`src/rtl/mcs6530_arb_pkg.sv`:
```
// Shared types and constants for the mcs6530 two-port bus arbiter.
package mcs6530_arb_pkg;

  localparam int unsigned ADDR_W             = 11;
  localparam int unsigned CHIP_A_W           = 10;
  localparam int unsigned DATA_W             = 8;
  localparam int unsigned CNT_W              = 4;
  localparam int unsigned ROM_REGION_BIT_DEF = 10;

  typedef enum logic [1:0] {
    IDLE,
    ISSUE,
    CAPTURE,
    ERR
  } state_e;

  // Signals driven onto the 6530 pins.
  typedef struct packed {
    logic [CHIP_A_W-1:0] a;
    logic [DATA_W-1:0]   di;
    logic                we_n;
    logic                cs1;
    logic                cs2;
    logic                rs_n;
  } bus_t;

  localparam bus_t BUS_IDLE = '{
    a:    10'h000,
    di:   8'h00,
    we_n: 1'b1,
    cs1:  1'b1,
    cs2:  1'b1,
    rs_n: 1'b1
  };

  // Latched request payload.
  typedef struct packed {
    logic              we;
    logic [ADDR_W-1:0] addr;
    logic [DATA_W-1:0] wdata;
  } req_t;

endpackage

```
`src/rtl/mcs6530_arb_pick.sv`:
```
// Winner selection with CPU priority and a starvation limit for the host port.
module mcs6530_arb_pick
  import mcs6530_arb_pkg::*;
#(
  parameter int unsigned STARVE_LIMIT = 4
) (
  input  logic phi2,
  input  logic rst,
  input  logic i_valid0,
  input  logic i_valid1,
  input  logic i_take,
  output logic o_gnt0_c,
  output logic o_gnt1_c
);

  logic [CNT_W-1:0] r_starve_cnt;
  logic             w_force;

  assign w_force  = (r_starve_cnt == CNT_W'(STARVE_LIMIT));
  assign o_gnt1_c = i_take & i_valid1 & (~i_valid0 | w_force);
  assign o_gnt0_c = i_take & i_valid0 & ~o_gnt1_c;

  // Count CPU wins over a waiting host; a host win clears it, saturates at the limit.
  always_ff @(posedge phi2) begin
    if (rst) begin
      r_starve_cnt <= '0;
    end else if (o_gnt1_c) begin
      r_starve_cnt <= '0;
    end else if (o_gnt0_c && i_valid1 && !w_force) begin
      r_starve_cnt <= r_starve_cnt + CNT_W'(1);
    end
  end

endmodule

```
`src/rtl/mcs6530_bus_arbiter.sv`:
```
// Two-port arbiter sequencing CPU and host accesses onto a single mcs6530 bus.
module mcs6530_bus_arbiter
  import mcs6530_arb_pkg::*;
#(
  parameter int unsigned STARVE_LIMIT   = 4,
  parameter int unsigned ROM_REGION_BIT = ROM_REGION_BIT_DEF
) (
  input  logic                phi2,
  input  logic                rst,
  input  logic                req0_valid,
  input  logic                req0_we,
  input  logic [ADDR_W-1:0]   req0_addr,
  input  logic [DATA_W-1:0]   req0_wdata,
  output logic                req0_ready,
  output logic                rsp0_valid,
  output logic [DATA_W-1:0]   rsp0_rdata,
  output logic                rsp0_err,
  input  logic                req1_valid,
  input  logic                req1_we,
  input  logic [ADDR_W-1:0]   req1_addr,
  input  logic [DATA_W-1:0]   req1_wdata,
  output logic                req1_ready,
  output logic                rsp1_valid,
  output logic [DATA_W-1:0]   rsp1_rdata,
  output logic                rsp1_err,
  output logic [CHIP_A_W-1:0] bus_A,
  output logic [DATA_W-1:0]   bus_DI,
  output logic                bus_we_n,
  output logic                bus_CS1,
  output logic                bus_CS2,
  output logic                bus_RS_n,
  input  logic [DATA_W-1:0]   bus_DO
);

  state_e            r_state, w_state_nxt;
  req_t              r_req, w_req_nxt, w_sel_req;
  logic              r_port, w_port_nxt;
  bus_t              r_bus, w_bus_nxt;
  logic              r_rsp0_valid, w_rsp0_valid_nxt;
  logic              r_rsp1_valid, w_rsp1_valid_nxt;
  logic              r_rsp0_err, w_rsp0_err_nxt;
  logic              r_rsp1_err, w_rsp1_err_nxt;
  logic [DATA_W-1:0] r_rsp0_rdata, w_rsp0_rdata_nxt;
  logic [DATA_W-1:0] r_rsp1_rdata, w_rsp1_rdata_nxt;
  logic [DATA_W-1:0] w_rsp_data;
  logic              w_take, w_gnt0, w_gnt1;

  // Grants are only offered from IDLE and never while reset is applied.
  assign w_take = (r_state == IDLE) & ~rst;

  mcs6530_arb_pick #(
    .STARVE_LIMIT(STARVE_LIMIT)
  ) u_pick (
    .phi2     (phi2),
    .rst      (rst),
    .i_valid0 (req0_valid),
    .i_valid1 (req1_valid),
    .i_take   (w_take),
    .o_gnt0_c (w_gnt0),
    .o_gnt1_c (w_gnt1)
  );

  assign req0_ready = w_gnt0;
  assign req1_ready = w_gnt1;
  assign w_sel_req  = w_gnt1 ? '{we: req1_we, addr: req1_addr, wdata: req1_wdata}
                             : '{we: req0_we, addr: req0_addr, wdata: req0_wdata};

  // State register.
  always_ff @(posedge phi2) begin
    if (rst) begin
      r_state <= IDLE;
    end else begin
      r_state <= w_state_nxt;
    end
  end

  // Next state, bus drive for the following cycle, and response generation.
  always_comb begin
    w_state_nxt      = r_state;
    w_req_nxt        = r_req;
    w_port_nxt       = r_port;
    w_bus_nxt        = BUS_IDLE;
    w_rsp0_valid_nxt = 1'b0;
    w_rsp1_valid_nxt = 1'b0;
    w_rsp0_err_nxt   = 1'b0;
    w_rsp1_err_nxt   = 1'b0;
    w_rsp0_rdata_nxt = r_rsp0_rdata;
    w_rsp1_rdata_nxt = r_rsp1_rdata;
    w_rsp_data       = 8'h00;
    unique case (r_state)
      IDLE: begin
        if (w_gnt0 || w_gnt1) begin
          w_req_nxt  = w_sel_req;
          w_port_nxt = w_gnt1;
          if (w_sel_req.addr[ROM_REGION_BIT]) begin
            if (w_sel_req.we) begin
              w_state_nxt = ERR;
            end else begin
              w_state_nxt    = ISSUE;
              w_bus_nxt.a    = w_sel_req.addr[CHIP_A_W-1:0];
              w_bus_nxt.rs_n = 1'b0;
              w_bus_nxt.cs2  = 1'b0;
            end
          end else begin
            w_state_nxt    = ISSUE;
            w_bus_nxt.a    = w_sel_req.addr[CHIP_A_W-1:0];
            w_bus_nxt.cs1  = 1'b0;
            w_bus_nxt.we_n = ~w_sel_req.we;
            w_bus_nxt.di   = w_sel_req.we ? w_sel_req.wdata : 8'h00;
          end
        end
      end
      ISSUE: begin
        w_state_nxt = CAPTURE;
      end
      CAPTURE: begin
        w_state_nxt = IDLE;
        w_rsp_data  = r_req.we ? 8'h00 : bus_DO;
        if (r_port) begin
          w_rsp1_valid_nxt = 1'b1;
          w_rsp1_rdata_nxt = w_rsp_data;
        end else begin
          w_rsp0_valid_nxt = 1'b1;
          w_rsp0_rdata_nxt = w_rsp_data;
        end
      end
      ERR: begin
        w_state_nxt = IDLE;
        if (r_port) begin
          w_rsp1_valid_nxt = 1'b1;
          w_rsp1_err_nxt   = 1'b1;
          w_rsp1_rdata_nxt = 8'h00;
        end else begin
          w_rsp0_valid_nxt = 1'b1;
          w_rsp0_err_nxt   = 1'b1;
          w_rsp0_rdata_nxt = 8'h00;
        end
      end
      default: ;
    endcase
  end

  // Registered request latch, bus pins and response outputs.
  always_ff @(posedge phi2) begin
    if (rst) begin
      r_req        <= '0;
      r_port       <= 1'b0;
      r_bus        <= BUS_IDLE;
      r_rsp0_valid <= 1'b0;
      r_rsp1_valid <= 1'b0;
      r_rsp0_err   <= 1'b0;
      r_rsp1_err   <= 1'b0;
      r_rsp0_rdata <= 8'h00;
      r_rsp1_rdata <= 8'h00;
    end else begin
      r_req        <= w_req_nxt;
      r_port       <= w_port_nxt;
      r_bus        <= w_bus_nxt;
      r_rsp0_valid <= w_rsp0_valid_nxt;
      r_rsp1_valid <= w_rsp1_valid_nxt;
      r_rsp0_err   <= w_rsp0_err_nxt;
      r_rsp1_err   <= w_rsp1_err_nxt;
      r_rsp0_rdata <= w_rsp0_rdata_nxt;
      r_rsp1_rdata <= w_rsp1_rdata_nxt;
    end
  end

  assign bus_A      = r_bus.a;
  assign bus_DI     = r_bus.di;
  assign bus_we_n   = r_bus.we_n;
  assign bus_CS1    = r_bus.cs1;
  assign bus_CS2    = r_bus.cs2;
  assign bus_RS_n   = r_bus.rs_n;
  assign rsp0_valid = r_rsp0_valid;
  assign rsp1_valid = r_rsp1_valid;
  assign rsp0_err   = r_rsp0_err;
  assign rsp1_err   = r_rsp1_err;
  assign rsp0_rdata = r_rsp0_rdata;
  assign rsp1_rdata = r_rsp1_rdata;

endmodule

```
`config.mk`:
```
export PLATFORM = asap7
export DESIGN_NAME = mcs6530_bus_arbiter
export DESIGN_NICKNAME = d
export VERILOG_FILES = /design/src/rtl/mcs6530_arb_pkg.sv /design/src/rtl/mcs6530_arb_pick.sv /design/src/rtl/mcs6530_bus_arbiter.sv
export SDC_FILE = /design/constraint.sdc
export NUM_CORES = 1
export LEC_CHECK = 0
export ABC_AREA = 0
export BUFFER_PORTS_ARGS = -buffer_cell BUFx3_ASAP7_75t_R
export CORE_MARGIN = 2.5
export CORE_UTILIZATION = 52
export CORNER = BC
export CTS_BUF_LIST = BUFx4_ASAP7_75t_R BUFx8_ASAP7_75t_R
export DETAILED_ROUTE_END_ITERATION = 8
export GPL_TIMING_DRIVEN = 1
export PLACE_DENSITY = 0.83
export SYNTH_ARGS = -nofsm -noshare
export SYNTH_HDL_FRONTEND = slang
export SYNTH_HIERARCHICAL = 1
export SYNTH_MINIMUM_KEEP_SIZE = 0
export SYNTH_SLANG_ARGS = --single-unit
```
`constraint.sdc`:
```
# times in ps, capacitances in fF
create_clock -name phi2 -period 280 [get_ports phi2]
set_input_delay 84 -clock phi2 [delete_from_list [all_inputs] [get_ports phi2]]
set_output_delay 84 -clock phi2 [all_outputs]
set_load 3 [all_outputs]
```
* Word-level counts from Yosys, hierarchy flattened *
Index checks and enable logic that the tools add are counted.

word-level totals
  register bits after elaboration = 50
  input bits = 52
  output and inout bits = 44
  logic and storage cells = 76

cells by class
  add/subtract/negate cells = 1
  eq/ne operators = 9
  mux-type cells = 18
  bitwise logic cells = 15
  reduce and logical (&&, ||, !) cells = 17

operators with widths
  kind                                                             count
  8-bit 2-to-1 mux                                                 5
  8-bit one-hot mux with 2 select lines                            2
  10-bit 2-to-1 mux                                                2
  20-bit 2-to-1 mux                                                1
  1-bit NOT                                                        9
  2-bit 2-to-1 mux                                                 4
  2-bit != test, second input constant                             4
  2-bit OR reduction                                               4
  4-bit OR reduction                                               2
  2-bit one-hot mux with 3 select lines                            1
  3-bit AND reduction                                              2
  1-bit bitwise AND                                                5
  5-bit OR reduction                                               1
  4-bit by 1-bit adder with 4-bit output, second input constant    1
  2-bit == test, second input constant                             2
  4-bit by 3-bit == test with 1-bit output, second input constant  1
  1-bit 2-to-1 mux                                                 3
  3-bit OR reduction                                               1
  2-bit by 1-bit == test with 1-bit output, second input constant  1
  1-bit logical AND                                                2
  2-bit logical NOT                                                1
  2-bit by 1-bit != test with 1-bit output, second input constant  1
  2-bit AND reduction                                              1
  2-bit nonzero test                                               1
  other kinds (3)                                                  3

* Logic depth before layout (Yosys ltp) *
Gate-level depths: netlist of the first run.

  depth in word-level cells = 9
  gate-level depth with buffers = 9
  depth with buffers taken out = 7

* By module *
The synthesis of the first run kept the hierarchy.

modules (own cells, without submodules)
  module               instances  cells an instance  area each (um^2)  seq. area each (um^2)
  mcs6530_bus_arbiter  1          239                30.151            13.122
  mcs6530_arb_pick     1          33                 4.112             1.166

* Least setup slack after synthesis of the first run *
Ideal clock, no wire load.

  path kind = input -> register
  start point = in rst
  end point = reg r_bus, in the netlist bus_DI[0]
  setup time = 15.4 ps
  arrival time = 255.2 ps
  required time = 264.6 ps
  slack = 9.5 ps
  stages on the path = 8
  path buffers = 2
  cells stage by stage = BUFx3 NOR2x1 NAND2x1 NOR2x1 AND2x2 AOI21x1 BUFx6f AND4x2

between the ends
  word-level cells in the longest chain between the ends = 9
  elaborated cells on any way between the ends = 12
  classes of those cells = mux (1); bitwise (9); reduce/logical (2)

RTL lines
  what                                 line                        RTL
  start: declaration                   mcs6530_bus_arbiter.sv:9    input logic rst,
  1-bit NOT (*)                        mcs6530_bus_arbiter.sv:49   assign w_take = (r_state == IDLE) & ~rst;
  1-bit bitwise AND (*)                mcs6530_bus_arbiter.sv:49
  named net w_take                     mcs6530_bus_arbiter.sv:46   logic w_take, w_gnt0, w_gnt1;
  1-bit bitwise AND (*) (2 in a row)   mcs6530_arb_pick.sv:20      assign o_gnt1_c = i_take & i_valid1 & (~i_valid0 | w_force);
  named net req1_ready                 mcs6530_bus_arbiter.sv:22   output logic req1_ready,
  1-bit NOT                            mcs6530_arb_pick.sv:21      assign o_gnt0_c = i_take & i_valid0 & ~o_gnt1_c;
  1-bit bitwise AND                    mcs6530_arb_pick.sv:21
  1-bit logical OR                     mcs6530_bus_arbiter.sv:92   if (w_gnt0 || w_gnt1) begin
  1-bit NOT (no source line)           --
  5-bit OR reduction (no source line)  --
  end signal: assignment               mcs6530_bus_arbiter.sv:158  r_bus <= w_bus_nxt;
  end: declaration                     mcs6530_bus_arbiter.sv:38   bus_t r_bus, w_bus_nxt;

Mark *: on every way through the listed nets, which the timed path passes. The rest lies on a longest branch.
A chain may end at the register's enable or synchronous reset.

* Final worst setup path of the first run *
  start point = reg r_state[0]
  end point = out req0_ready

between the ends
  word-level cells in the longest chain between the ends = 6
  elaborated cells on any way between the ends = 7
  classes of those cells = bitwise (6); reduce/logical (1)

RTL lines
  what                            line                       RTL
  start: declaration              mcs6530_bus_arbiter.sv:35  state_e r_state, w_state_nxt;
  start signal: assignment        mcs6530_bus_arbiter.sv:73  r_state <= w_state_nxt;
  2-bit logical NOT (*)           mcs6530_bus_arbiter.sv:49
  1-bit bitwise AND (*)           mcs6530_bus_arbiter.sv:49
  named net w_take                mcs6530_bus_arbiter.sv:46
  1-bit bitwise AND (2 in a row)  mcs6530_arb_pick.sv:20
  1-bit NOT                       mcs6530_arb_pick.sv:21
  1-bit bitwise AND (*)           mcs6530_arb_pick.sv:21
  end: declaration                mcs6530_bus_arbiter.sv:14  output logic req0_ready,

Marks and branches as above.

==> results.yml, run 1 <==
outcome:
  outcome: "complete, no violations"
timing:
  worstMarginPinSlew_ps: 91.2
  rsz0062_at_grt: "false"
  finClkSkew_ps: 2.15
  fmax_mhz: 3660
  fin_setup_tns_ps: 0
  min_period_ps: 273
  setup_violations: 0
  period_share_pct: 97.5
  slew_headroom_pct: 71.5
  whs_ps: 53.3
  finalMaxSlewViolations: 0
  finalHoldViolations: 0
worst_setup_path:
  cp_max_fo: 5
  end_kind: "primary output"
  worstSetupPathType: "flip-flop to primary output"
  crit_start: "r_state[0]"
  slowest_stage: "DFFHQNx1"
  path_depth: 5
  worstSetupStartpointType: "flip-flop"
  critical_path_buf_inv_count: 1
  endpoint: "req0_ready"
  critical_path_arrival_ps: 189
  r2r_cells: 8
  max_stage_delay_ps: 45
  rrSetupSlack_ps: 35
  r2r_end: "bus_DI[4]"
  cp.required_ps: 196
  r2r_start: "r_state[0]"
  cp_top_family: "simple AND/OR/NAND/NOR gates"
  worstPathCellList: "NAND2x2, NOR2x1, NAND2x1, OA211x2, BUFx3"
clock_network:
  cts_root_buf: "BUFx4"
  numCtsBuffers: 5
  htree_num_levels: 2
  clkLatencyLatePin_ps: 43
  clock_sinks: 49
  cts_tree: "done"
  cts_max_path_buffers: 2
  clk_pin_slew_ps: 19
final_layout:
  layout.cells.non_filler: 418
  diodes: 0
  syn2layout_area_growth_pct: 26.6
  fin_area_sq_um: 43.4
  drive_gt1_share_pct: 52.8
  nets: 412
global_route:
  grt.overflow.total: 0
  grt_max_degree: 22
  grt_util_all_layers_pct: 5.65
  grt_pass1_wl_um: 1260
  grt_pass1_vias: 2497
die:
  fp.dieW_um: 13.1
  rows: 29
  fp.dieArea_sq_um: 172
  die_h_um: 13.1
  io_pins: 96
  start_util_pct: 54.4
  core-area_sq_um: 63.0
power:
  cellPowerDensity_mw_per_mm2: 12100
  p_total_uw: 527
  p_leak_nw: 29.6
  ir_drop_mv: 3.14
yosys:
  syn_inst: 272
  synthesis.nets: 324
  yosysTopAreaCell: "DFFHQNx1"
  ys_seq_elements: 49
  netlist_top_cells_area: "DFFHQNx1 42%, OA21x2 8.0%, INVx1 6.5%, AND2x2 5.9%, AO21x1 5.1%"
  synth.avg_cell_area_sq_um: 0.126
  ys_seq_area_share_pct: 41.7
  synth_area_sq_um: 34.3
  netlist-cell-type-count: 34
  synthFlopType: "DFFHQNx1"
  async_flop_share_pct: 0
  ys_warn_count: 33
  yosysTopAreaCellShare_pct: 41.7
routing:
  drtIter0Drc: 84
  drc: 0
  post_drt_via_cell_ratio: 6.25
  wl_per_cell_um: 1.93
  drtPass1Iterations: 4
  antenna_left: 0
  routed_wl_um: 808
  vias: 2612
placement:
  dp.cells: 409
  post-dp-hpwl_um: 670
  routabilityCongestion: 0.525
  placed_area_sq_um: 42.4
  io_buffers: 95
worst_hold_path:
  hold_class: "flip-flop to flip-flop"
flow_run:
  cap_violations: 0
[per-stage QoR]
stage,setup WS [ps],utilization [%]
after CTS,1.40,68.6
after global placement,1.45,67.3
final,6.97,68.9
after detailed placement,-1.98,67.3
after floorplan,9.49,-
after global routing,2.09,68.9
[area by class of cell]
| type | instances | area [sq um] |
|---|---|---|
| clock buffers | 7 | 0.787 |
| fillers | 350 | 19.6 |
| inverters | 52 | 2.32 |
| multi-input cells | 150 | 15.4 |
| flip-flops and latches | 49 | 14.3 |
| well taps | 58 | 1.69 |
| repair buffers | 102 | 8.92 |
[cells by family (layout without fill, tap and decap cells)]
logic type,count (synthesis),in the layout,share of synthesized area [%]
and+or+nand+nor,92,92,27.4
AOI/OAI and AO/OA,58,58,17.4
buffers and inverters,73,161,13.4
DFF,49,49,41.7
[worst register-to-register path: cells and delay by family, from the launching register on]
kind | cells | stage delay (ps)
buf+inv | 2 | 43
simple gates | 5 | 111
flops | 1 | 45
compound gates | 1 | 38
[power breakdown]
part | internal [mW] | switching (mW) | total (mW)
clock network | 0.0675 | 0.0782 | 0.146
registers | 0.274 | 0.00740 | 0.281
logic | 0.0521 | 0.0476 | 0.0997
total | 0.394 | 0.133 | 0.527
[per-layer routing]
| layer | vias to the layer above | wire length, um | track usage [%] |
|---|---|---|---|
| M7 | - | 0 | 0 |
| M6 | 0 | 0 | 0 |
| M5 | 0 | 92 | 3.90 |
| M4 | 86 | 92 | 3.36 |
| M3 | 177 | 359 | 10.5 |
| M2 | 1277 | 264 | 10.1 |
| M1 | 1072 | - | - |
[worst min-delay path by stage]
| stage | from | endpoint | slack (ps) | cells past startpoint |
|---|---|---|---|---|
| final | rsp1_rdata[0] | rsp1_rdata[0] | 53 | 2 |
| after global routing | rsp1_rdata[0] | rsp1_rdata[0] | 54 | 2 |
| after CTS | rsp1_rdata[0] | rsp1_rdata[0] | 54 | 2 |
| after detailed placement | rsp1_rdata[6] | rsp1_rdata[6] | 53 | 2 |
| after global placement | rsp1_rdata[1] | rsp1_rdata[1] | 53 | 2 |
| after floorplan | rsp1_rdata[6] | rsp1_rdata[6] | 51 | 2 |
[cell usage after synthesis, types with 2 or more instances]
library cell,count
AND2x2,23
AND3x1,4
AND3x2,9
AND4x1,10
AND4x2,8
AND5x1,9
AO21x1,20
AOI21x1,2
BUFx2,7
BUFx3,6
BUFx6f,6
DFFHQNx1,49
INVx1,51
NAND2x1,3
NAND2x2,2
NOR2x1,12
NOR2x2,2
OA211x2,3
OA21x2,27
OAI21x1,2
OR3x1,3
OR4x1,2
[placed cells by master (no fill, tap or decap)]
cell type	instances
AND3x1	4
OR3x1	3
BUFx8	1
NAND2x2	2
OAI21x1	2
AND4x1	10
NAND3x1	1
BUFx3	102
NOR3x2	1
AND4x2	8
DFFHQNx2	1
AND3x2	9
OA31x2	1
BUFx4	6
NOR2x2	2
AND2x2	23
OR2x2	1
OR5x1	1
DFFHQNx1	48
OA21x2	27
INVx4	1
AO21x1	20
NAND2x1	3
AO221x2	1
AO32x1	1
AOI22x1	1
OR3x2	1
OA211x2	3
AOI21x1	2
AND5x1	9
NOR2x1	12
OR4x1	2
INVx1	51
[flip-flops by register name, indices dropped and copies added, names as in the netlist, 2 cells and up]
signal / cells
r_state: 2
rsp1_rdata: 8
u_pick/r_starve_cnt: 4
rsp0_rdata: 8
bus_DI: 8
bus_A: 10
[timing repair]
action | in CTS | in global routing
setup endpoints to repair | 0 | 2
hold buffers | 0 | 0
setup buffers | 0 | 2
gates resized for setup | 0 | 1
Power figures use the tool's default switching activity.
==> inputs of run 2 (changes only) <==
- ABC_AREA: 0 -> 1
==> results.yml, run 2 <==
outcome:
  outcome: "complete, no violations"
clock_network:
  clock_sinks: 49
  clk_pin_slew_ps: 23
  clkLatencyLatePin_ps: 44
  cts_root_buf: "BUFx4"
  cts_tree: "done"
  cts_max_path_buffers: 2
  numCtsBuffers: 5
  htree_num_levels: 2
timing:
  fin_setup_tns_ps: 0
  fmax_mhz: 3630
  setup_violations: 0
  finalHoldViolations: 0
  finClkSkew_ps: 3.60
  slew_headroom_pct: 79.4
  min_period_ps: 275
  worstMarginPinSlew_ps: 65.9
  finalMaxSlewViolations: 0
  period_share_pct: 98.3
placement:
  dp.cells: 422
  routabilityCongestion: 0.560
  placed_area_sq_um: 43.6
  io_buffers: 95
  post-dp-hpwl_um: 656
worst_setup_path:
  critical_path_arrival_ps: 191
  r2r_end: "bus_A[3]"
  end_kind: "primary output"
  r2r_start: "r_state[1]"
  cp_top_family: "simple AND/OR/NAND/NOR gates"
  rrSetupSlack_ps: 52
  worstPathCellList: "NAND2x1, OR2x2, INVx2, AND2x4, NAND2x2, AND3x4, BUFx4f"
  critical_path_buf_inv_count: 2
  cp_max_fo: 2
  cp.required_ps: 196
  worstSetupPathType: "flip-flop to primary output"
  r2r_cells: 11
  worstSetupStartpointType: "flip-flop"
  max_stage_delay_ps: 43
  slowest_stage: "DFFHQNx1"
yosys:
  yosysTopAreaCellShare_pct: 42.7
  synthFlopType: "DFFHQNx1"
  yosysTopAreaCell: "DFFHQNx1"
  synthesis.nets: 324
  ys_seq_elements: 49
  ys_warn_count: 33
  netlist_top_cells_area: "DFFHQNx1 43%, AOI21x1 10%, INVx1 7.2%, AO21x1 6.8%, NAND2x1 6.8%"
  synth_common_cells: "55 x INVx1, 49 x DFFHQNx1, 30 x AOI21x1"
  synth.avg_cell_area_sq_um: 0.123
  netlist-cell-type-count: 25
  syn_inst: 272
  async_flop_share_pct: 0
  ys_seq_area_share_pct: 42.7
  synth_area_sq_um: 33.5
  yosysMostFrequentCell: "INVx1"
final_layout:
  nets: 432
  fin_area_sq_um: 45.1
  final_common_cell: "BUFx3"
  layout.cells.non_filler: 437
  diodes: 0
  final_cell_mix: "108 x BUFx3, 53 x INVx1, 49 x DFFHQNx1"
  syn2layout_area_growth_pct: 34.6
  post-route-util_pct: 75.1
  largest_reg_flops: 10
  drive_gt1_share_pct: 41.2
worst_hold_path:
  hold_path.startpoint: "r_port"
  holdPathEnd: "rsp0_err"
  hold_class: "flip-flop to flip-flop"
  holdPathStages: 1
die:
  rows: 28
  fp.dieW_um: 13.0
  start_util_pct: 55.8
  core-area_sq_um: 60.0
  fp.dieArea_sq_um: 170
  io_pins: 96
  die_h_um: 13.0
global_route:
  grt_pass1_wl_um: 1180
  grt_util_all_layers_pct: 5.53
  grt_max_degree: 23
  grt.overflow.total: 0
  grt_pass1_vias: 2437
routing:
  drtIter0Drc: 77
  drc: 0
  drtPass1Iterations: 3
  wl_per_cell_um: 1.74
  routed_wl_um: 761
  vias: 2371
  antenna_left: 0
  post_drt_via_cell_ratio: 5.43
power:
  clockPowerShare_pct: 26.0
  internal-power_uw: 386
  p_comb_share_pct: 22.6
  cellPowerDensity_mw_per_mm2: 12100
  p_leak_nw: 29.5
  p_sw_uw: 160
  ir_drop_mv: 3.28
  p_seq_share_pct: 51.4
  switching_share_pct: 29.3
flow_run:
  cap_violations: 0
-- run 2: cell types whose count changed after synthesis, moves of 8 or more --
cell	change
OA21x2	-27
AND5x1	-9
AND3x2	-8
AOI21x1	+28
AND4x2	-8
AND4x1	-10
AND3x1	+8
NAND2x1	+23
-- run 2: cells by family (layout without fill, tap and decap cells) --
kind of cell | after synthesis | in the layout | synth area share [%]
buf+inv | 69 | 178 | 10.9
xor+xnor | 2 | 2 | 0.958
flops | 49 | 49 | 42.7
simple gates | 88 | 88 | 25.2
compound gates | 64 | 64 | 20.3
-- run 2: power by group through the flow --
stage,clock (mW),combinational (mW),sequential (mW)
final,0.142,0.124,0.281
after global routing,0.151,0.129,0.281
after CTS,0.143,0.122,0.281
after detailed placement,0,0.118,0.292
after global placement,0,0.117,0.292
after floorplan,0,0.0779,0.292
-- run 2: timing repair --
| action | in CTS | in global routing |
|---|---|---|
| endpoints found under the setup margin | 2 | 2 |
| hold buffers | 0 | 0 |
| pin swaps | 1 | 3 |
| hold endpoints to repair | 0 | 0 |
| gates resized for setup | 2 | 1 |
| setup buffers | 4 | 3 |
-- run 2: layer usage --
layer  wire length [um]  track usage (%)  up-vias
M1                    -                -     1045
M2                  250             9.77     1136
M3                  302             9.45      138
M4                  119             4.19       52
M5                   87             4.25        0
M6                    0                0        0
M7                    0                0        -
-- run 2: final cells by class --
type	count	area, sq um
multi-input combinational	154	15.9
fill	311	14.9
sequential	49	14.3
timing repair buffer	110	9.71
inverter	60	2.78
tap	56	1.63
clock buffer	5	0.510
clock inverter	3	0.262
-- run 2: worst max path at each step --
stage	from	end	slack, ps	depth (start not counted)
4_1_cts	r_state[0]	req0_ready	1	7
6_report	r_state[1]	req0_ready	5	7
3_5_place_dp	rst	bus_A[1]	2	11
5_1_grt	r_state[1]	req0_ready	-0.3	7
2_1_floorplan	rst	bus_A[1]	0.8	12
3_3_place_gp	rst	bus_A[5]	5	11
-- run 2: stage by stage --
step,setup slack (ps),power (mW),hold slack [ps]
final,4.65,0.546,39.0
after global routing,-0.312,0.561,42.0
after CTS,1.37,0.546,39.9
after detailed placement,1.80,0.411,39.9
after global placement,5.30,0.410,40.1
after floorplan,0.810,0.370,38.3
==> inputs of run 3 (changes only) <==
- SYNTH_HIERARCHICAL: 1 -> default
- SYNTH_MINIMUM_KEEP_SIZE: 0 -> default
==> results.yml, run 3 <==
routing:
  wl_per_cell_um: 1.87
  wl_m2_um: 242
  drtPass1Iterations: 4
  vias: 2456
  drtIter0Drc: 97
  wl_m4_um: 117
  routed_wl_um: 776
  dr.max_layer_used: "M5"
  wl_m3_um: 318
  antenna_left: 0
  post_drt_via_cell_ratio: 5.90
  drc: 0
die:
  io_pins: 96
  fp.dieArea_sq_um: 170
  rows: 29
  fp.dieW_um: 13.0
  start_util_pct: 53.8
  die_h_um: 13.0
  core-area_sq_um: 62.6
worst_hold_path:
  holdPathEnd: "r_state[1]"
  hold_class: "flip-flop to flip-flop"
  hold_path.startpoint: "r_state[0]"
  holdPathStages: 1
clock_network:
  cts_tree: "done"
  cts_resized: 0
  cts_max_path_buffers: 2
  clkLatencyLatePin_ps: 43
  htree_num_levels: 2
  clock_sinks: 49
  clk_pin_slew_ps: 20
  numCtsBuffers: 5
  cts_setup_buffers: 0
  cts_root_buf: "BUFx4"
  cts_hold_buffers: 0
timing:
  finalHoldViolations: 0
  slew_headroom_pct: 68.0
  rsz0062_at_grt: "false"
  finalMaxSlewViolations: 0
  setup_violations: 0
  worstMarginPinSlew_ps: 102
  setup_slack_ps: 12.5
  period_share_pct: 95.5
  min_period_ps: 267
  fin_setup_tns_ps: 0
  finClkSkew_ps: 2.79
  whs_ps: 41.0
  fmax_mhz: 3740
worst_setup_path:
  cp_max_fo: 5
  r2r_end: "bus_DI[1]"
  worstPathCellList: "NAND2x2, NOR3x2, NAND2x1, AND3x1, BUFx3"
  slowest_stage: "DFFHQNx1"
  end_kind: "primary output"
  critical_path_buf_inv_count: 1
  cp_top_family: "simple AND/OR/NAND/NOR gates"
  worstSetupStartpointType: "flip-flop"
  critical_path_arrival_ps: 183
  max_stage_delay_ps: 56
  worstSetupPathType: "flip-flop to primary output"
  r2r_start: "r_state[1]"
  cp.required_ps: 196
  r2r_cells: 8
  rrSetupSlack_ps: 55
final_layout:
  syn2layout_area_growth_pct: 30.2
  nets: 409
  final_common_cell: "BUFx3"
  final_cell_mix: "100 x BUFx3, 52 x INVx1, 49 x DFFHQNx1"
  fillCellCount: 323
  drive_gt1_share_pct: 41.6
  largest_reg_flops: 10
  diodes: 0
yosys:
  synthesis.nets: 316
  yosysTopAreaCell: "DFFHQNx1"
  ys_seq_elements: 49
  netlist-cell-type-count: 24
  async_flop_share_pct: 0
  yosysTopAreaCellShare_pct: 42.4
  synth-simple-area-share_pct: 24.1
  synth_comb_area_leader: "simple AND/OR/NAND/NOR gates"
  synth_common_cells: "52 x INVx1, 49 x DFFHQNx1, 21 x NAND2x1"
  synth.avg_cell_area_sq_um: 0.128
  synth_xor_area_share_pct: 0.952
  ys_warn_count: 1
  synth_area_sq_um: 33.7
  synthFlopType: "DFFHQNx1"
  synthAdderAreaFrac_pct: 0
  yosysMostFrequentCell: "INVx1"
  syn_inst: 264
  ys_seq_area_share_pct: 42.4
  netlist_top_cells_area: "DFFHQNx1 42%, INVx1 6.8%, OA211x2 5.5%, NAND2x1 5.5%, AND3x1 5.2%"
  synth_compound_area_share_pct: 22.3
outcome:
  outcome: "complete, no violations"
placement:
  routabilityCongestion: 0.546
  io_buffers: 95
  post-dp-hpwl_um: 659
  dp_slack_ps: 16.1
power:
  p_comb_share_pct: 23.4
  ir_drop_mv: 4.56
  clockPowerShare_pct: 26.4
  p_total_uw: 575
  cellPowerDensity_mw_per_mm2: 13100
  p_seq_share_pct: 50.2
  internal-power_uw: 416
  switching_share_pct: 27.7
  p_leak_nw: 27.6
  p_sw_uw: 159
global_route:
  grt_max_degree: 23
  grt_pass1_wl_um: 1200
  grt_util_all_layers_pct: 5.61
  grt.overflow.total: 0
  grt_pass1_vias: 2348
flow_run:
  cap_violations: 0
run 3: kinds of logic (layout without fill, tap and decap cells):
family | Yosys count | after routing
and+or+nand+nor | 77 | 77
AOI/OAI and AO/OA | 69 | 69
buffers and inverters | 67 | 161
DFF | 49 | 49
xor gates and xnor gates | 2 | 2
run 3: per-layer routing:
| metal | GRT usage (%) | vias to the layer above |
|---|---|---|
| M2 | 9.74 | 1213 |
| M5 | 3.92 | 0 |
| M3 | 9.85 | 151 |
| M7 | 0 | - |
| M6 | 0 | 0 |
| M1 | - | 1027 |
| M4 | 4.48 | 65 |
run 3: power groups by stage:
stage,logic [mW],registers [mW],clock network (mW)
2_1_floorplan,0.0926,0.296,0
3_3_place_gp,0.135,0.299,0
3_5_place_dp,0.136,0.299,0
4_1_cts,0.136,0.289,0.153
5_1_grt,0.141,0.289,0.161
6_report,0.135,0.289,0.152
run 3: cell type report:
class | instances | area (sq um) | share of cell area [%]
clock inverter | 1 | 0.0729 | 0.166
tap | 58 | 1.69 | 3.85
inverter | 53 | 2.35 | 5.35
timing repair buffer | 100 | 8.75 | 19.9
sequential | 49 | 14.3 | 32.6
clock buffer | 7 | 0.787 | 1.79
multi-input combinational | 148 | 16.0 | 36.3
run 3: worst max-delay path by stage:
stage	from	endpoint	slack, ps	cells after the start
floorplan	req1_valid	req0_ready	13	5
global placement	req1_valid	bus_A[9]	20	8
detailed placement	req1_valid	bus_A[7]	16	8
CTS	r_state[1]	req0_ready	12	5
global route	r_state[1]	req0_ready	6	5
finish	r_state[1]	req0_ready	13	5
run 3: stage by stage:
step | utilization (%) | std cells | cell area (sq um)
after floorplan | - | 264 | 33.7
after global placement | 68.8 | 408 | 43.0
after detailed placement | 68.8 | 408 | 43.0
after CTS | 70.1 | 416 | 43.9
after global routing | 70.1 | 416 | 43.9
final | 70.1 | 416 | 43.9
